**src/rtl/simon_packet_driver.sv**
```systemverilog
// rtl/simon_packet_driver.sv - one-packet-in-flight initiator for the SIMON control core.
// Optional result checker enabled by defining SIMON_DRV_CHECK_EN.
module simon_packet_driver #(
   parameter int N       = 16,
   parameter int M       = 4,
   parameter int TIMEOUT = 1023
) (
   input  logic             clk,
   input  logic             nR,
   input  logic             pkt_valid,
   output logic             pkt_ready,
   input  logic [2*N-1:0]   pkt_data,
   input  logic [7:0]       pkt_info,
   input  logic [7:0]       pkt_count,
   input  logic             pkt_key_vld,
   input  logic [M*N-1:0]   pkt_key,
   output logic             newDATA,
   output logic             newKEY,
   output logic [7:0]       infoIN,
   output logic [7:0]       countIN,
   output logic [2*N-1:0]   inDATA,
   output logic [M*N-1:0]   KEY,
   input  logic             loadDATA,
   input  logic             loadKEY,
   input  logic             doneDATA,
   output logic             readDATA,
   input  logic [7:0]       infoOUT,
   input  logic [7:0]       countOUT,
   input  logic [2*N-1:0]   outDATA,
   output logic             res_valid,
   input  logic             res_ready,
   output logic [2*N-1:0]   res_data,
   output logic [7:0]       res_info,
   output logic [7:0]       res_count,
   output logic             res_err,
   output logic             timeout
);

   localparam int            CW       = $clog2(TIMEOUT + 1);
   localparam logic [CW-1:0] WD_LIMIT = CW'(TIMEOUT);

   typedef enum logic [2:0] {
      S_IDLE,
      S_LOAD,
      S_EXEC,
      S_ACK,
      S_OUT
   } state_t;

   state_t          r_state;
   state_t          w_next;
   logic [CW-1:0]   r_wd_cnt;
   logic [CW-1:0]   w_wd_inc;
   logic            w_wd_fire;
   logic            w_wd_to;
   logic            w_accept;
   logic            w_load_done;
   logic            w_wd_active;

   logic            r_pkt_ready;
   logic            r_new_data;
   logic            r_new_key;
   logic            r_read;
   logic            r_res_valid;
   logic            r_timeout;
   logic [2*N-1:0]  r_in_data;
   logic [7:0]      r_info_in;
   logic [7:0]      r_count_in;
   logic [M*N-1:0]  r_key;
   logic [2*N-1:0]  r_res_data;
   logic [7:0]      r_res_info;
   logic [7:0]      r_res_count;

   assign w_accept    = (r_state == S_IDLE) && pkt_valid && r_pkt_ready;
   // A request that has already dropped counts as acknowledged.
   assign w_load_done = (!r_new_data || loadDATA) && (!r_new_key || loadKEY);
   assign w_wd_active = (r_state == S_LOAD) || (r_state == S_EXEC);
   assign w_wd_inc    = r_wd_cnt + 1'b1;
   assign w_wd_fire   = w_wd_active && (w_wd_inc == WD_LIMIT);

   always_comb begin
      w_next  = r_state;
      w_wd_to = 1'b0;
      case (r_state)
         S_IDLE: begin
            if (w_accept) w_next = S_LOAD;
         end
         S_LOAD: begin
            if (w_load_done) begin
               w_next = S_EXEC;
            end else if (w_wd_fire) begin
               w_next  = S_IDLE;
               w_wd_to = 1'b1;
            end
         end
         S_EXEC: begin
            if (doneDATA) begin
               w_next = S_ACK;
            end else if (w_wd_fire) begin
               w_next  = S_IDLE;
               w_wd_to = 1'b1;
            end
         end
         S_ACK: w_next = S_OUT;
         S_OUT: begin
            if (res_ready) w_next = S_IDLE;
         end
         default: w_next = S_IDLE;
      endcase
   end

   always_ff @(posedge clk or negedge nR) begin
      if (!nR) begin
         r_state     <= S_IDLE;
         r_wd_cnt    <= '0;
         r_pkt_ready <= 1'b0;
         r_new_data  <= 1'b0;
         r_new_key   <= 1'b0;
         r_read      <= 1'b0;
         r_res_valid <= 1'b0;
         r_timeout   <= 1'b0;
      end else begin
         r_state     <= w_next;
         // Hold off one extra cycle after a timeout so newDATA stays low for two cycles.
         r_pkt_ready <= (w_next == S_IDLE) && !w_wd_to;
         r_read      <= (w_next == S_ACK);
         r_res_valid <= (w_next == S_OUT);
         r_timeout   <= w_wd_to;

         if ((w_next != r_state) && ((w_next == S_LOAD) || (w_next == S_EXEC))) begin
            r_wd_cnt <= '0;
         end else if (w_wd_active) begin
            r_wd_cnt <= w_wd_inc;
         end

         if (w_accept) begin
            r_new_data <= 1'b1;
         end else if ((r_state != S_LOAD) || loadDATA || w_wd_to) begin
            r_new_data <= 1'b0;
         end

         if (w_accept) begin
            r_new_key <= pkt_key_vld;
         end else if ((r_state != S_LOAD) || loadKEY || w_wd_to) begin
            r_new_key <= 1'b0;
         end
      end
   end

   always_ff @(posedge clk or negedge nR) begin
      if (!nR) begin
         r_in_data  <= '0;
         r_info_in  <= '0;
         r_count_in <= '0;
         r_key      <= '0;
      end else if (w_accept) begin
         r_in_data  <= pkt_data;
         r_info_in  <= pkt_info;
         r_count_in <= pkt_count;
         if (pkt_key_vld) r_key <= pkt_key;
      end
   end

   always_ff @(posedge clk or negedge nR) begin
      if (!nR) begin
         r_res_data  <= '0;
         r_res_info  <= '0;
         r_res_count <= '0;
      end else if ((r_state == S_EXEC) && doneDATA) begin
         r_res_data  <= outDATA;
         r_res_info  <= infoOUT;
         r_res_count <= countOUT;
      end
   end

`ifdef SIMON_DRV_CHECK_EN
   logic r_res_err;
   logic w_chk_err;

   // The core is expected to echo the count and invert the direction flag.
   assign w_chk_err = (countOUT != r_count_in) || (infoOUT[4] != ~r_info_in[4]);

   always_ff @(posedge clk or negedge nR) begin
      if (!nR) begin
         r_res_err <= 1'b0;
      end else if ((r_state == S_EXEC) && doneDATA) begin
         r_res_err <= w_chk_err;
      end
   end

   assign res_err = r_res_err;
`else
   assign res_err = 1'b0;
`endif

   assign pkt_ready = r_pkt_ready;
   assign newDATA   = r_new_data;
   assign newKEY    = r_new_key;
   assign inDATA    = r_in_data;
   assign infoIN    = r_info_in;
   assign countIN   = r_count_in;
   assign KEY       = r_key;
   assign readDATA  = r_read;
   assign res_valid = r_res_valid;
   assign res_data  = r_res_data;
   assign res_info  = r_res_info;
   assign res_count = r_res_count;
   assign timeout   = r_timeout;

endmodule
```
**config.mk**
```make
export PLATFORM = asap7
export DESIGN_NAME = simon_packet_driver
export DESIGN_NICKNAME = d
export VERILOG_FILES = /design/src/rtl/simon_packet_driver.sv
export SDC_FILE = /design/constraint.sdc
export NUM_CORES = 1
export LEC_CHECK = 0
export BUFFER_PORTS_ARGS = -buffer_cell BUFx4_ASAP7_75t_R
export CORE_MARGIN = 2.5
export CORE_UTILIZATION = 35
export CORNER = BC
export CTS_BUF_LIST = BUFx2_ASAP7_75t_R BUFx4_ASAP7_75t_R BUFx8_ASAP7_75t_R
export DETAILED_ROUTE_END_ITERATION = 8
export SLEW_MARGIN = 25
export SYNTH_ARGS = -nofsm -noshare
export SYNTH_HDL_FRONTEND = slang
export SYNTH_SLANG_ARGS = --single-unit
export TNS_END_PERCENT = 10
```
**constraint.sdc**
```tcl
# times in ps, capacitances in fF
create_clock -name clk -period 360 [get_ports clk]
set_clock_uncertainty 20 [all_clocks]
set_input_delay 36 -clock clk [delete_from_list [all_inputs] [get_ports clk]]
set_output_delay 36 -clock clk [all_outputs]
set_load 5 [all_outputs]
```
# Word-level counts from Yosys, hierarchy flattened
# Cells that the tools add are included.
dict set report totals {
  ff_bits 179
  elab_cells 67
  input_bits 168
}
dict set report classes {
  eq_ne 11
  addsub 1
  n_reduce_logical 24
  muxes 16
}
# operator n
set op_table {}
lappend op_table {{$mux W10} 2}
lappend op_table {{$mux W3} 5}
lappend op_table {{$pmux W3 S5} 1}
lappend op_table {{$eq A3 B2 Y1 const B} 4}
lappend op_table {{$add A10 B1 Y10 const B} 1}
lappend op_table {{$eq A10 B10 Y1 const B} 1}
lappend op_table {{$logic_or A1 B1 Y1} 8}
lappend op_table {{$logic_and A1 B1 Y1} 7}
lappend op_table {{$mux W1} 7}
lappend op_table {{$eq A3 B1 Y1 const B} 2}
lappend op_table {{$eq A3 B3 Y1 const B} 2}
lappend op_table {{$logic_not A3 Y1} 2}
lappend op_table {{$reduce_bool A2 Y1} 3}
lappend op_table {{$logic_not A1 Y1} 3}
lappend op_table {{$ne A3 B1 Y1 const B} 1}
lappend op_table {{$ne A3 B3 Y1} 1}
lappend op_table {{$pmux W1 S2} 1}
lappend op_table {{$reduce_and A2 Y1} 1}

# Logic depth before layout (Yosys ltp)
# Gate-level depths: netlist of run 1.
dict set report logic_depth {
  ltp_word 10
  depth_mapped 7
  mapped_depth_nobuf 5
}

# Worst setup path before layout of run 1
# Ideal clock, no wire load.
dict set report synth_timing {
  path_kind {reg2reg}
  from {reg r_wd_cnt[0]}
  to {reg r_wd_cnt[9]}
  arrival_ps 197.4
  stages_incl_launch_ff 7
  setup_ps 14.6
  path_slack_ps 128.0
  period_less_slack_ps 232.0
  required_time_ps 325.4
  path_cell_list {DFFASRHQNx1 OR4x1 OR5x1 BUFx3 OR3x1 XOR2x2 AND2x4}
}
dict set report synth_between {
  elab_chain_len 10
  word_cells_on_any_way 15
}
# element line_no
set synth_lines {}
lappend synth_lines {{start, declared} 52} ;# logic [CW-1:0] r_wd_cnt;
lappend synth_lines {{start signal, assigned} 133} ;# r_wd_cnt <= w_wd_inc;
lappend synth_lines {{$add A10 B1 Y10 (*)} 78} ;# assign w_wd_inc = r_wd_cnt + 1'b1;
lappend synth_lines {{$eq A10 B10 Y1} 79} ;# assign w_wd_fire = w_wd_active && (w_wd_inc == WD_LIMIT);
lappend synth_lines {{$logic_and A1 B1 Y1} 79}
lappend synth_lines {{$mux W3} {91, 99}}
lappend synth_lines {{$mux W3, on equally long branches} {97, 89}}
lappend synth_lines {{$pmux W3 S5} 84} ;# case (r_state)
lappend synth_lines {{$eq A3 B1 Y1 / $eq A3 B2 Y1 (equally long branches)} 130} ;# if ((w_next != r_state) && ((w_next == S_LOAD) || (w_next == S_EXEC))) begin
lappend synth_lines {{$logic_or A1 B1 Y1} 130}
lappend synth_lines {{$logic_and A1 B1 Y1} 130}
lappend synth_lines {{$mux W10 / $reduce_bool A2 Y1 (equally long branches)} n/a}
# Every way passes the cells marked *; elsewhere a longest branch is shown, timed or not. The select of a mux whose other input is x is not followed.
# A chain may end at the register's enable or synchronous reset.

==> results of run 1 <==
==> how the worst max path moves through the flow <==
stage	startpoint	end	slack, ps	depth (start not counted)
floorplan	r_wd_cnt[0]	r_wd_cnt[9]	128	6
detailed placement	r_wd_cnt[0]	r_wd_cnt[9]	121	5
CTS	res_valid	KEY[0]	109	6
global placement	r_wd_cnt[0]	r_wd_cnt[9]	123	5
finish	res_valid	KEY[0]	101	6
global route	res_valid	KEY[0]	93	6
==> final cells by class <==
class,instances,area [sq um],area share
clock buffer,22,3.57,0.0187
clock inverter,10,1.09,0.00571
inverter,176,7.71,0.0403
multi-input combinational,383,34.8,0.182
sequential,178,67.5,0.352
tap,130,3.79,0.0198
tie,179,7.83,0.0409
timing repair buffer,749,65.2,0.340
==> critical path: stages, from the launching register on <==
cell and delay, ps:
DFFASRHQNx1 57, AND5x1 36, AND2x4 26, BUFx6f 40
NOR2x1 15, AO21x1 18, BUFx2 13
==> registers in the layout (all words and copies together), names as in the netlist <==
signal     cells
KEY           64
countIN        8
inDATA        32
infoIN         8
newDATA        1
newKEY         1
pkt_ready      1
r_state        2
r_wd_cnt      10
readDATA       1
res_count      8
res_data      32
res_info       8
res_valid      1
timeout        1
==> metrics by stage <==
| stage | area, sq um | worst slack (ps) |
|---|---|---|
| floorplan | 121 | 128 |
| global placement | 157 | 123 |
| detailed placement | 157 | 121 |
| CTS | 182 | 109 |
| global route | 191 | 92.6 |
| finish | 191 | 101 |
==> cells in the mapped netlist, drive strengths merged (3+ instances only) <==
library cell / n / area share
OR5: 4 / 0.0041
OR3: 5 / 0.0039
AO21: 159 / 0.12
DFFASRHQN: 178 / 0.60
BUF: 44 / 0.030
OR4: 5 / 0.0045
XNOR2: 3 / 0.0042
OR2: 3 / 0.0023
INV: 176 / 0.068
NOR2: 68 / 0.052
AND3: 54 / 0.042
XOR2: 4 / 0.0057
NAND2: 8 / 0.0062
OA21: 5 / 0.0045
OAI21: 4 / 0.0041
AND2: 54 / 0.042
==> power by group <==
part | switching, W | total [W] | internal (W)
Clock | 0.000280 | 0.000550 | 0.000270
Sequential | 0.000181 | 0.00139 | 0.00120
Combinational | 0.00129 | 0.00252 | 0.00123
Total | 0.00175 | 0.00445 | 0.00270
==> cell usage in the layout, fill, tap and decap left out, types with 2 or more instances in the layout <==
cell type    count
BUFx4          334
XNOR2x2          3
INVx2            3
OA21x2           5
TIEHIx1        178
BUFx2          407
BUFx16f          2
NAND2x1          8
AND2x2          52
OR3x1            5
OR4x1            5
INVx1          175
NOR2x1          68
BUFx3            5
OAI21x1          4
BUFx6f           4
DFFASRHQNx1    178
XOR2x2           4
INVx5            4
INVx4            2
OR5x1            4
AND3x1          54
BUFx8           19
AND2x4           2
AO21x1         159
OR2x2            3
==> cell families after synthesis <==
kind of cell	after synthesis	synth area share
AO/OA/AOI/OAI	172	0.136
XOR/XNOR	7	0.00990
buffers and inverters	220	0.0976
flip-flops	178	0.595
other	2	0.000772
AND/OR/NAND/NOR	204	0.161
==> metal layers <==
layer,vias up,share of wire,GRT usage
M7,-,0,0
M1,4024,-,-
M5,0,0.072,0.0427
M2,5473,0.35,0.165
M6,0,0,0
M4,181,0.15,0.0564
M3,727,0.43,0.136
==> what timing repair did <==
action | in CTS | in global routing
hold endpoints to repair | 223 | 64
setup endpoints to repair | 0 | 0
setup buffers | 0 | 0
hold buffers | 285 | 120
==> summary.txt, run 1 <==
Timing
  • Final Cycle Share: 0.720
  • Period minus WS final: around 260 ps
  • Setup TNS Final: 0 ps
  • RSZ-0062 raised after global routing: no
  • Hold Vio Cnt, Final: 0
  • Final setup fails: 0
  • Fmax: about 3900 MHz
  • Final Max Slew Viols: 0
  • Slew margin rel.: 0.573
  • Slew @ Worst Pin: about 140 ps
  • Final hold slack: about 3.5 ps

Layout
  • Net count, final: approximately 1900
  • Antenna diode count: 0
  • Final core occ: 0.608
  • Area Growth Syn to Fin: 68.9%
  • Fill count: 1629
  • Fraction of layout cells with a size suffix above 1: 0.502
  • Non-Filler Instances: about 1800

Floorplanning
  • Num ports: about 340
  • Starting Density: 0.360
  • Core Rows: 65
  • DIE AREA: between 500 and 600 sq um
  • DIE HEIGHT: around 23 microns
  • Core area: 315 sq um
  • Die W: ~23 microns

Min path
  • Worst Hold Launch: countOUT[1]
  • End of the worst hold path: res_count[1]
  • Worst hold-check path type: in -> reg
  • Hold path depth: 5

Setup path
  • Req. time, crit path: just under 400 ps
  • Setup Crit Path Kind: reg -> reg
  • Worst setup EP type: register
  • Worst-path fanout max: between 60 and 70
  • Reg-to-reg setup timing slack: 101 ps
  • CP arrival: 294 ps
  • R2R Path End: KEY[0]
  • R2R cell count: 6
  • Launching point of the worst reg2reg path: res_valid
  • CP startpoint kind: register

Clock network
  • Clock latency on the worst-skew pair: around 61 ps
  • Clock Root Buffer: BUFx4
  • CTS buffer count: 17
  • H-tree levels: 4
  • Post-CTS Resized: 0
  • Clock sinks: around 180
  • CTS tree: built
  • Clk slew on worst S/H paths: between 15 and 20 ps
  • Clock Path Buffers: 2

Placed design
  • Routability Congestion: ~0.56
  • Placed cell count: between 1000 and 1500
  • HPWL after DPL: about 2.6 mm
  • Port Buffer Count: between 300 and 400

Drt
  • M3 routed wirelength: 1.56 mm
  • Via count: between 10000 and 15000
  • Vias/cell: 5.70
  • Final wirelength: 3.67 mm
  • Post-route ant nets: 0
  • DRC: 0
  • Drt pass-1 iters: 4
  • DR iter-0 viols: 293
  • Routed wire per std cell: between 2 and 2.5 microns
  • M4 routed WL: 561 microns
  • M2 wire length: about 1.3 mm

Yosys
  • Yosys warnings: 1
  • Mapped Cells: 783
  • Synth Flop Type: DFFASRHQNx1
  • Synth cell types: 28
  • Register area share after synthesis: 0.595
  • Syn Area/Cell: approximately 0.14 sq um
  • Mapped Area: ~110 sq um
  • Ys async rst share: 1.00
  • Yosys reg bits: 178

GRT
  • First-pass GRT wire length: 5.38 mm
  • Tot GR Track Use: 0.0803
  • Largest net degree at the start of global routing: 64
  • GR Overflow Total: 0
  • Vias in the first global route: between 9000 and 10000

Pwr
  • PnR Total Power: about 0.0045 W
  • P per Cell Area: 23300 nW/um^2
  • Pleak: approximately 95 nW
  • Maximum vdd drop: just under 0.006 V

Run status
  • Status: completed

Flow run
  • Max Cap Viol: 0
Note: power is estimated with default switching activity, not from simulation.
==> inputs of run 2 (changes only) <==
ABC_AREA = 1   (was unset)
clock period = 240 ps   (was 360 ps; I/O delays follow)
==> run 2 against run 1 <==
Sequential power increased by 58%. Total power increased by 63%. Flip-flop and latch count stayed put. Final area up 14%. Maximum frequency grew 4.1%. Utilization grew 5.1 points. Synthesized area is 3.6% higher. Worst setup slack got worse by 110 ps. Via count is 16% higher. Register-to-register slack lost 110 ps. Worst hold slack better by 0.058 ps. First-iteration DRC count decreased by 30%. The run now ends with setup timing unresolved.
==> summary.txt, run 2 <==
Run status
  • Failing checks: setup timing
  • Status: finished with violations

GRT
  • GR Layer Usage M4: 0.0525
  • M3 Track Usage GR: 0.146
  • Global Route M2 Usage: 0.162
  • Largest net degree at the start of global routing: 50
  • Tot GR Track Use: 0.0793
  • First-pass GRT wire length: 5.37 mm
  • GR Overflow Total: 0
  • Vias in the first global route: approximately 9500
  • GRT busiest layer: M2

Drt
  • Drt pass-1 iters: 4
  • M2 wire length: ~1.4 mm
  • DR iter-0 viols: about 210
  • Routed wire per std cell: roughly 2 microns
  • Final wirelength: 4.27 mm
  • Via count: approximately 12000
  • Vias/cell: 5.61
  • DRC: 0
  • M4 routed WL: 612 microns
  • M3 routed wirelength: 1.99 mm
  • Post-route ant nets: 0

Setup path
  • Req. time, crit path: 275 ps
  • CP arrival: approximately 280 ps
  • Worst-path fanout max: between 40 and 50
  • CP startpoint kind: register
  • Reg-to-reg setup timing slack: -9 ps
  • Setup Crit Path Kind: reg -> reg
  • Worst setup EP type: register

Clock network
  • CTS tree: built
  • Clk slew on worst S/H paths: approximately 13 ps
  • Clock latency on the worst-skew pair: ~61 ps
  • Clock Root Buffer: BUFx4
  • H-tree levels: 4
  • Clock sinks: about 180
  • CTS buffer count: 17
  • Clock Path Buffers: 2

Yosys
  • Most frequent cell after synthesis: INVx1
  • Syn Area/Cell: roughly 0.14 sq um
  • Ys async rst share: 1.00
  • Yosys warnings: 1
  • Synth cell types: 31
  • Post-synth top cells: 184 x INVx1, 178 x DFFASRHQNx1, 164 x AO21x1
  • Synth Flop Type: DFFASRHQNx1
  • Cell taking the most area after synthesis: DFFASRHQNx1
  • Yosys reg bits: approximately 180
  • Register area share after synthesis: 0.575
  • Mapped Area: 117 sq um
  • Synth area leaders: DFFASRHQNx1 57%, AO21x1 12%, NOR2x1 9.1%
  • Mapped Cells: approximately 810
  • Yosys top cell area share: 0.575

Placed design
  • Placed inst area: about 170 sq um
  • HPWL after DPL: 2.77 mm
  • Port Buffer Count: between 300 and 400
  • Routability Congestion: approximately 0.56

Timing
  • Post-route setup slack: -8.85 ps
  • Slew margin rel.: 0.668
  • Final setup fails: 19
  • Slew @ Worst Pin: 106 ps
  • Final Cycle Share: 1.04
  • Fmax: 4020 MHz
  • Period minus WS final: 249 ps
  • Hold Vio Cnt, Final: 0
  • Final Max Slew Viols: 0
  • Setup TNS Final: -69.4 ps
  • RSZ-0062 raised after global routing: yes

Pwr
  • Clock power frac: 0.106
  • Combinational share of power: 0.593
  • Sw Pwr: around 0.0029 W
  • Maximum vdd drop: just under 0.009 V
  • Pleak: ~110 nW
  • Switching share of power: 0.400
  • P_int: 0.00436 W
  • P per Cell Area: between 30000 and 40000 nW/um^2
  • Register share of total power: 0.301

Min path
  • Worst hold-check path type: in -> reg

Layout
  • Fraction of layout cells with a size suffix above 1: 0.570
  • Most frequent cells in the layout: 660 x BUFx2, 334 x BUFx4, 184 x INVx1, 178 x DFFASRHQNx1, 178 x TIEHIx1
  • Area Growth Syn to Fin: 85.3%
  • Fill count: around 1400
  • Antenna diode count: 0
  • Most common cell after layout, fill and taps aside: BUFx2
  • Max reg flops: 64
  • Net count, final: 2173
  • Design Area, Final: ~220 sq um

Floorplanning
  • Core Rows: 67
  • Starting Density: 0.356
  • Num ports: between 300 and 400
  • Core area: 330 sq um
  • DIE HEIGHT: ~23 microns
  • Die W: 23.3 microns
  • DIE AREA: approximately 540 sq um

Flow run
  • Max Cap Viol: 0
[run 2: changes by cell type after synthesis, sizes merged, moves of 5 or more]
cell	change
NAND2	+7
BUF	-5
AND3	-49
AOI21	+14
NOR2	+59
INV	+14
AO21	+5
[run 2: stage by stage]
step / power, W / worst slack, ps / hold slack (ps) / cells / util
finish: 0.00726 / -8.85 / 3.54 / 2148 / 0.659
global route: 0.00749 / -8.34 / -0.203 / 2148 / 0.659
CTS: 0.00707 / -0.304 / -41.1 / 1791 / 0.579
detailed placement: 0.00606 / 0.293 / 19.0 / 1462 / 0.500
global placement: 0.00604 / 3.17 / 19.1 / 1462 / 0.500
floorplan: 0.00467 / -6.81 / -12.9 / 991 / -
[run 2: what timing repair did]
action                     in CTS  in global routing
hold buffers                  300                356
gates resized for setup         1                 10
setup buffers                   1                  0
setup endpoints to repair      10                107
hold endpoints to repair      306                166
gates cloned                    0                  1
pin swaps                       8                  9
[run 2: path summary, 6_finish.rpt]
| kind | end | startpoint | depth (start not counted) |
|---|---|---|---|
| max | inDATA[8] | r_state[1] | 6 |
| min | res_valid | res_ready | 5 |
| max reg2reg | inDATA[8] | r_state[1] | 6 |
| min reg2reg | KEY[13] | KEY[13] | 2 |
| max in group asynchronous | KEY[33] | nR | 6 |
| min in group asynchronous | inDATA[24] | nR | 5 |
[run 2: kinds of logic after synthesis]
family / Yosys count / synth area share
buffers and inverters: 229 / 0.0984
AOI/OAI and AO/OA: 188 / 0.146
DFF: 178 / 0.575
xor gates and xnor gates: 8 / 0.0109
other: 2 / 0.000745
and+or+nand+nor: 209 / 0.169
[run 2: layer usage]
metal	vias up	part of all wire
M5	0	0.061
M2	6293	0.33
M3	939	0.47
M1	4626	-
M4	202	0.14
M7	-	0
M6	0	0
[run 2: final cells by class]
class | count | area, sq um | share of cell area
Multi-Input combinational cell | 405 | 38.7 | 0.178
Clock inverter | 5 | 0.394 | 0.00181
Timing Repair Buffer | 1034 | 87.3 | 0.401
Sequential cell | 178 | 67.5 | 0.310
Tie cell | 179 | 7.83 | 0.0360
Tap cell | 134 | 3.91 | 0.0180
Clock buffer | 23 | 3.54 | 0.0163
Inverter | 190 | 8.46 | 0.0389
[run 2: power by group through the flow]
| stage | clock, W | combinational, W | sequential (W) |
|---|---|---|---|
| final | 0.000767 | 0.00431 | 0.00219 |
| after detailed placement | 0 | 0.00386 | 0.00220 |
| after floorplan | 0 | 0.00250 | 0.00217 |
| after global placement | 0 | 0.00384 | 0.00220 |
| after CTS | 0.000783 | 0.00411 | 0.00218 |
| after global routing | 0.000808 | 0.00447 | 0.00221 |
[run 2: worst max-delay path, cell delays in order, from the launching register on]
cell	delay, ps
DFFASRHQNx1	61
INVx5	11
OR5x1	41
BUFx6f	26
AND2x2	31
AO21x1	16
BUFx2	13
==> inputs of run 3 (changes only) <==
HOLD_SLACK_MARGIN = 12.0   (was unset)
==> run 3 against run 2 <==
The flow finishes with violations (hold timing, setup timing). Via count is 0.66% lower. Total power is 1.9% lower. Critical endpoint is now res_data[7]. Global-route usage hardly changed. Count of clock-buffer cells in the layout stayed put. Die area stayed put. Clock power hardly changed. Maximum frequency is 3.5% higher. Worst setup slack better by 8.3 ps. Worst hold slack worse by 18 ps. Largest power group unchanged. Critical path type unchanged. Sequential share of layout area hardly changed. Final area hardly changed. Cell count is 0.14% higher.
==> summary.txt, run 3 (synthesized netlist as in run 2, its figures left out) <==
Timing
  • Slew margin rel.: 0.598
  • Hold Vio Cnt, Final: 55
  • Final hold slack: -14.5 ps
  • Period minus WS final: around 240 ps
  • Post-route setup slack: -0.543 ps
  • Slew @ Worst Pin: about 130 ps
  • Final Cycle Share: 1.00
  • Final Max Slew Viols: 0
  • RSZ-0062 raised after global routing: yes
  • Final setup fails: 2
  • Fmax: 4160 MHz

Placed design
  • HPWL after DPL: ~2.8 mm
  • Routability Congestion: about 0.56
  • Port Buffer Count: between 300 and 400

Setup path
  • Critical-path cell list: INVx5 > NAND3x2 > BUFx4f > NOR2x2 > BUFx6f > BUFx6f > NOR2x1 > AO21x1
  • CP startpoint kind: register
  • Worst-path fanout max: 28
  • Max stage delay on crit path: 61 ps
  • Req. time, crit path: approximately 270 ps
  • Most frequent CP cell: BUFx6f
  • Setup Crit Path Kind: reg -> reg
  • Worst path top cell family by delay: buffers and inverters
  • Slowest-stage cell, CP: DFFASRHQNx1
  • Worst setup EP type: register
  • CP arrival: 266 ps
  • CP bufs+invs: 4

Layout
  • Net count, final: around 2200
  • Fraction of layout cells with a size suffix above 1: 0.570
  • Antenna diode count: 0
  • Max reg flops: 64
  • Area Growth Syn to Fin: 85.3%
  • Most common cell after layout, fill and taps aside: BUFx2
  • Most frequent cells in the layout: 663 x BUFx2, 334 x BUFx4, 184 x INVx1, 178 x DFFASRHQNx1, 178 x TIEHIx1

Drt
  • Vias/cell: around 5.6
  • Post-route ant nets: 0
  • Routed wire per std cell: ~2 microns
  • Drt pass-1 iters: 4
  • DRC: 0
  • DR iter-0 viols: 232
  • M4 routed WL: about 630 microns
  • M2 wire length: ~1.4 mm
  • M3 routed wirelength: around 1.9 mm
  • Via count: roughly 12000
  • Final wirelength: around 4.2 mm

Min path
  • Worst hold-check path type: in -> reg

Floorplanning
  • DIE HEIGHT: 23.3 microns
  • Die W: between 20 and 25 microns
  • Core area: between 300 and 400 sq um
  • DIE AREA: around 540 sq um
  • Starting Density: 0.356
  • Core Rows: 67
  • Num ports: 335

GRT
  • Vias in the first global route: approximately 9600
  • GR Overflow Total: 0
  • First-pass GRT wire length: 5.41 mm
  • Tot GR Track Use: 0.0797
  • Largest net degree at the start of global routing: 50

Pwr
  • Maximum vdd drop: approximately 0.0091 V
  • Pleak: approximately 110 nW
  • P per Cell Area: roughly 33000 nW/um^2
  • PnR Total Power: just over 0.007 W

Clock network
  • Clk slew on worst S/H paths: 13 ps
  • Clock latency on the worst-skew pair: 59 ps
  • CTS tree: built
  • H-tree levels: 4
  • CTS buffer count: 17
  • Clock sinks: 178
  • Clock Root Buffer: BUFx4
  • Clock Path Buffers: 2

Run status
  • Failing checks: hold timing, setup timing
  • Status: finished with violations

Flow run
  • Max Cap Viol: 0
-- run 3: cell count changes in the layout (fill, tap and decap cells not counted) --
cell,previous run,this run
BUFx2,660,663
AND2x2,48,51
AND2x4,4,1
-- run 3: routing by layer --
metal  GRT usage  share of wire  up-vias
M7             0              0        -
M6             0              0        0
M5        0.0313          0.059        2
M4        0.0516           0.15      199
M3         0.148           0.46      847
M2         0.163           0.33     6301
M1             -              -     4632
-- run 3: path summary, 6_finish.rpt --
kind                        startpoint          end  slack [ps]  cells after the start
setup / recovery            r_state[1]  res_data[7]        -0.5                      8
setup reg to reg            r_state[1]  res_data[7]        -0.5                      8
max in group asynchronous           nR      KEY[22]          92                      6
hold reg to reg                KEY[22]      KEY[22]          33                      2
min in group asynchronous           nR      KEY[39]          16                      5
hold / removal             pkt_key_vld      KEY[46]         -14                      3
-- run 3: cell type report --
cell class / instances / area (sq um)
clock inverters: 5 / 0.394
flip-flops and latches: 178 / 67.5
well taps: 134 / 3.91
tie cells: 179 / 7.83
inverters: 190 / 8.46
multi-input cells: 405 / 38.5
clock buffers: 23 / 3.54
repair buffers: 1037 / 87.5
fillers: 1437 / 113
-- run 3: tightest hold or removal path, delay by kind of cell --
kind | cells | cell delay (ps)
compound gates | 1 | 18
buf+inv | 1 | 16
simple gates | 1 | 17
-- run 3: repair_timing --
action,CTS,global route
setup buffers,1,0
pin swaps,8,8
setup endpoints to repair,10,88
cloned,0,1
hold buffers,299,360
resized for setup,1,7
endpoints found under the hold margin,346,168
-- run 3: through the flow --
stage	cells	util	setup slack (ps)	instance area, sq um	TNS, ps
finish	2151	0.659	-0.543	218	-0.812
CTS	1790	0.578	-0.304	191	-0.530
floorplan	991	-	-6.81	125	-101
global placement	1462	0.500	3.17	165	0
detailed placement	1462	0.500	0.293	165	0
global route	2151	0.659	-6.80	218	-193
-- run 3: where the power goes --
group	internal [W]	switching, W	leakage (nW)
logic	0.00204	0.00213	89.7
clock network	0.000382	0.000386	3.27
registers	0.00184	0.000348	20.3
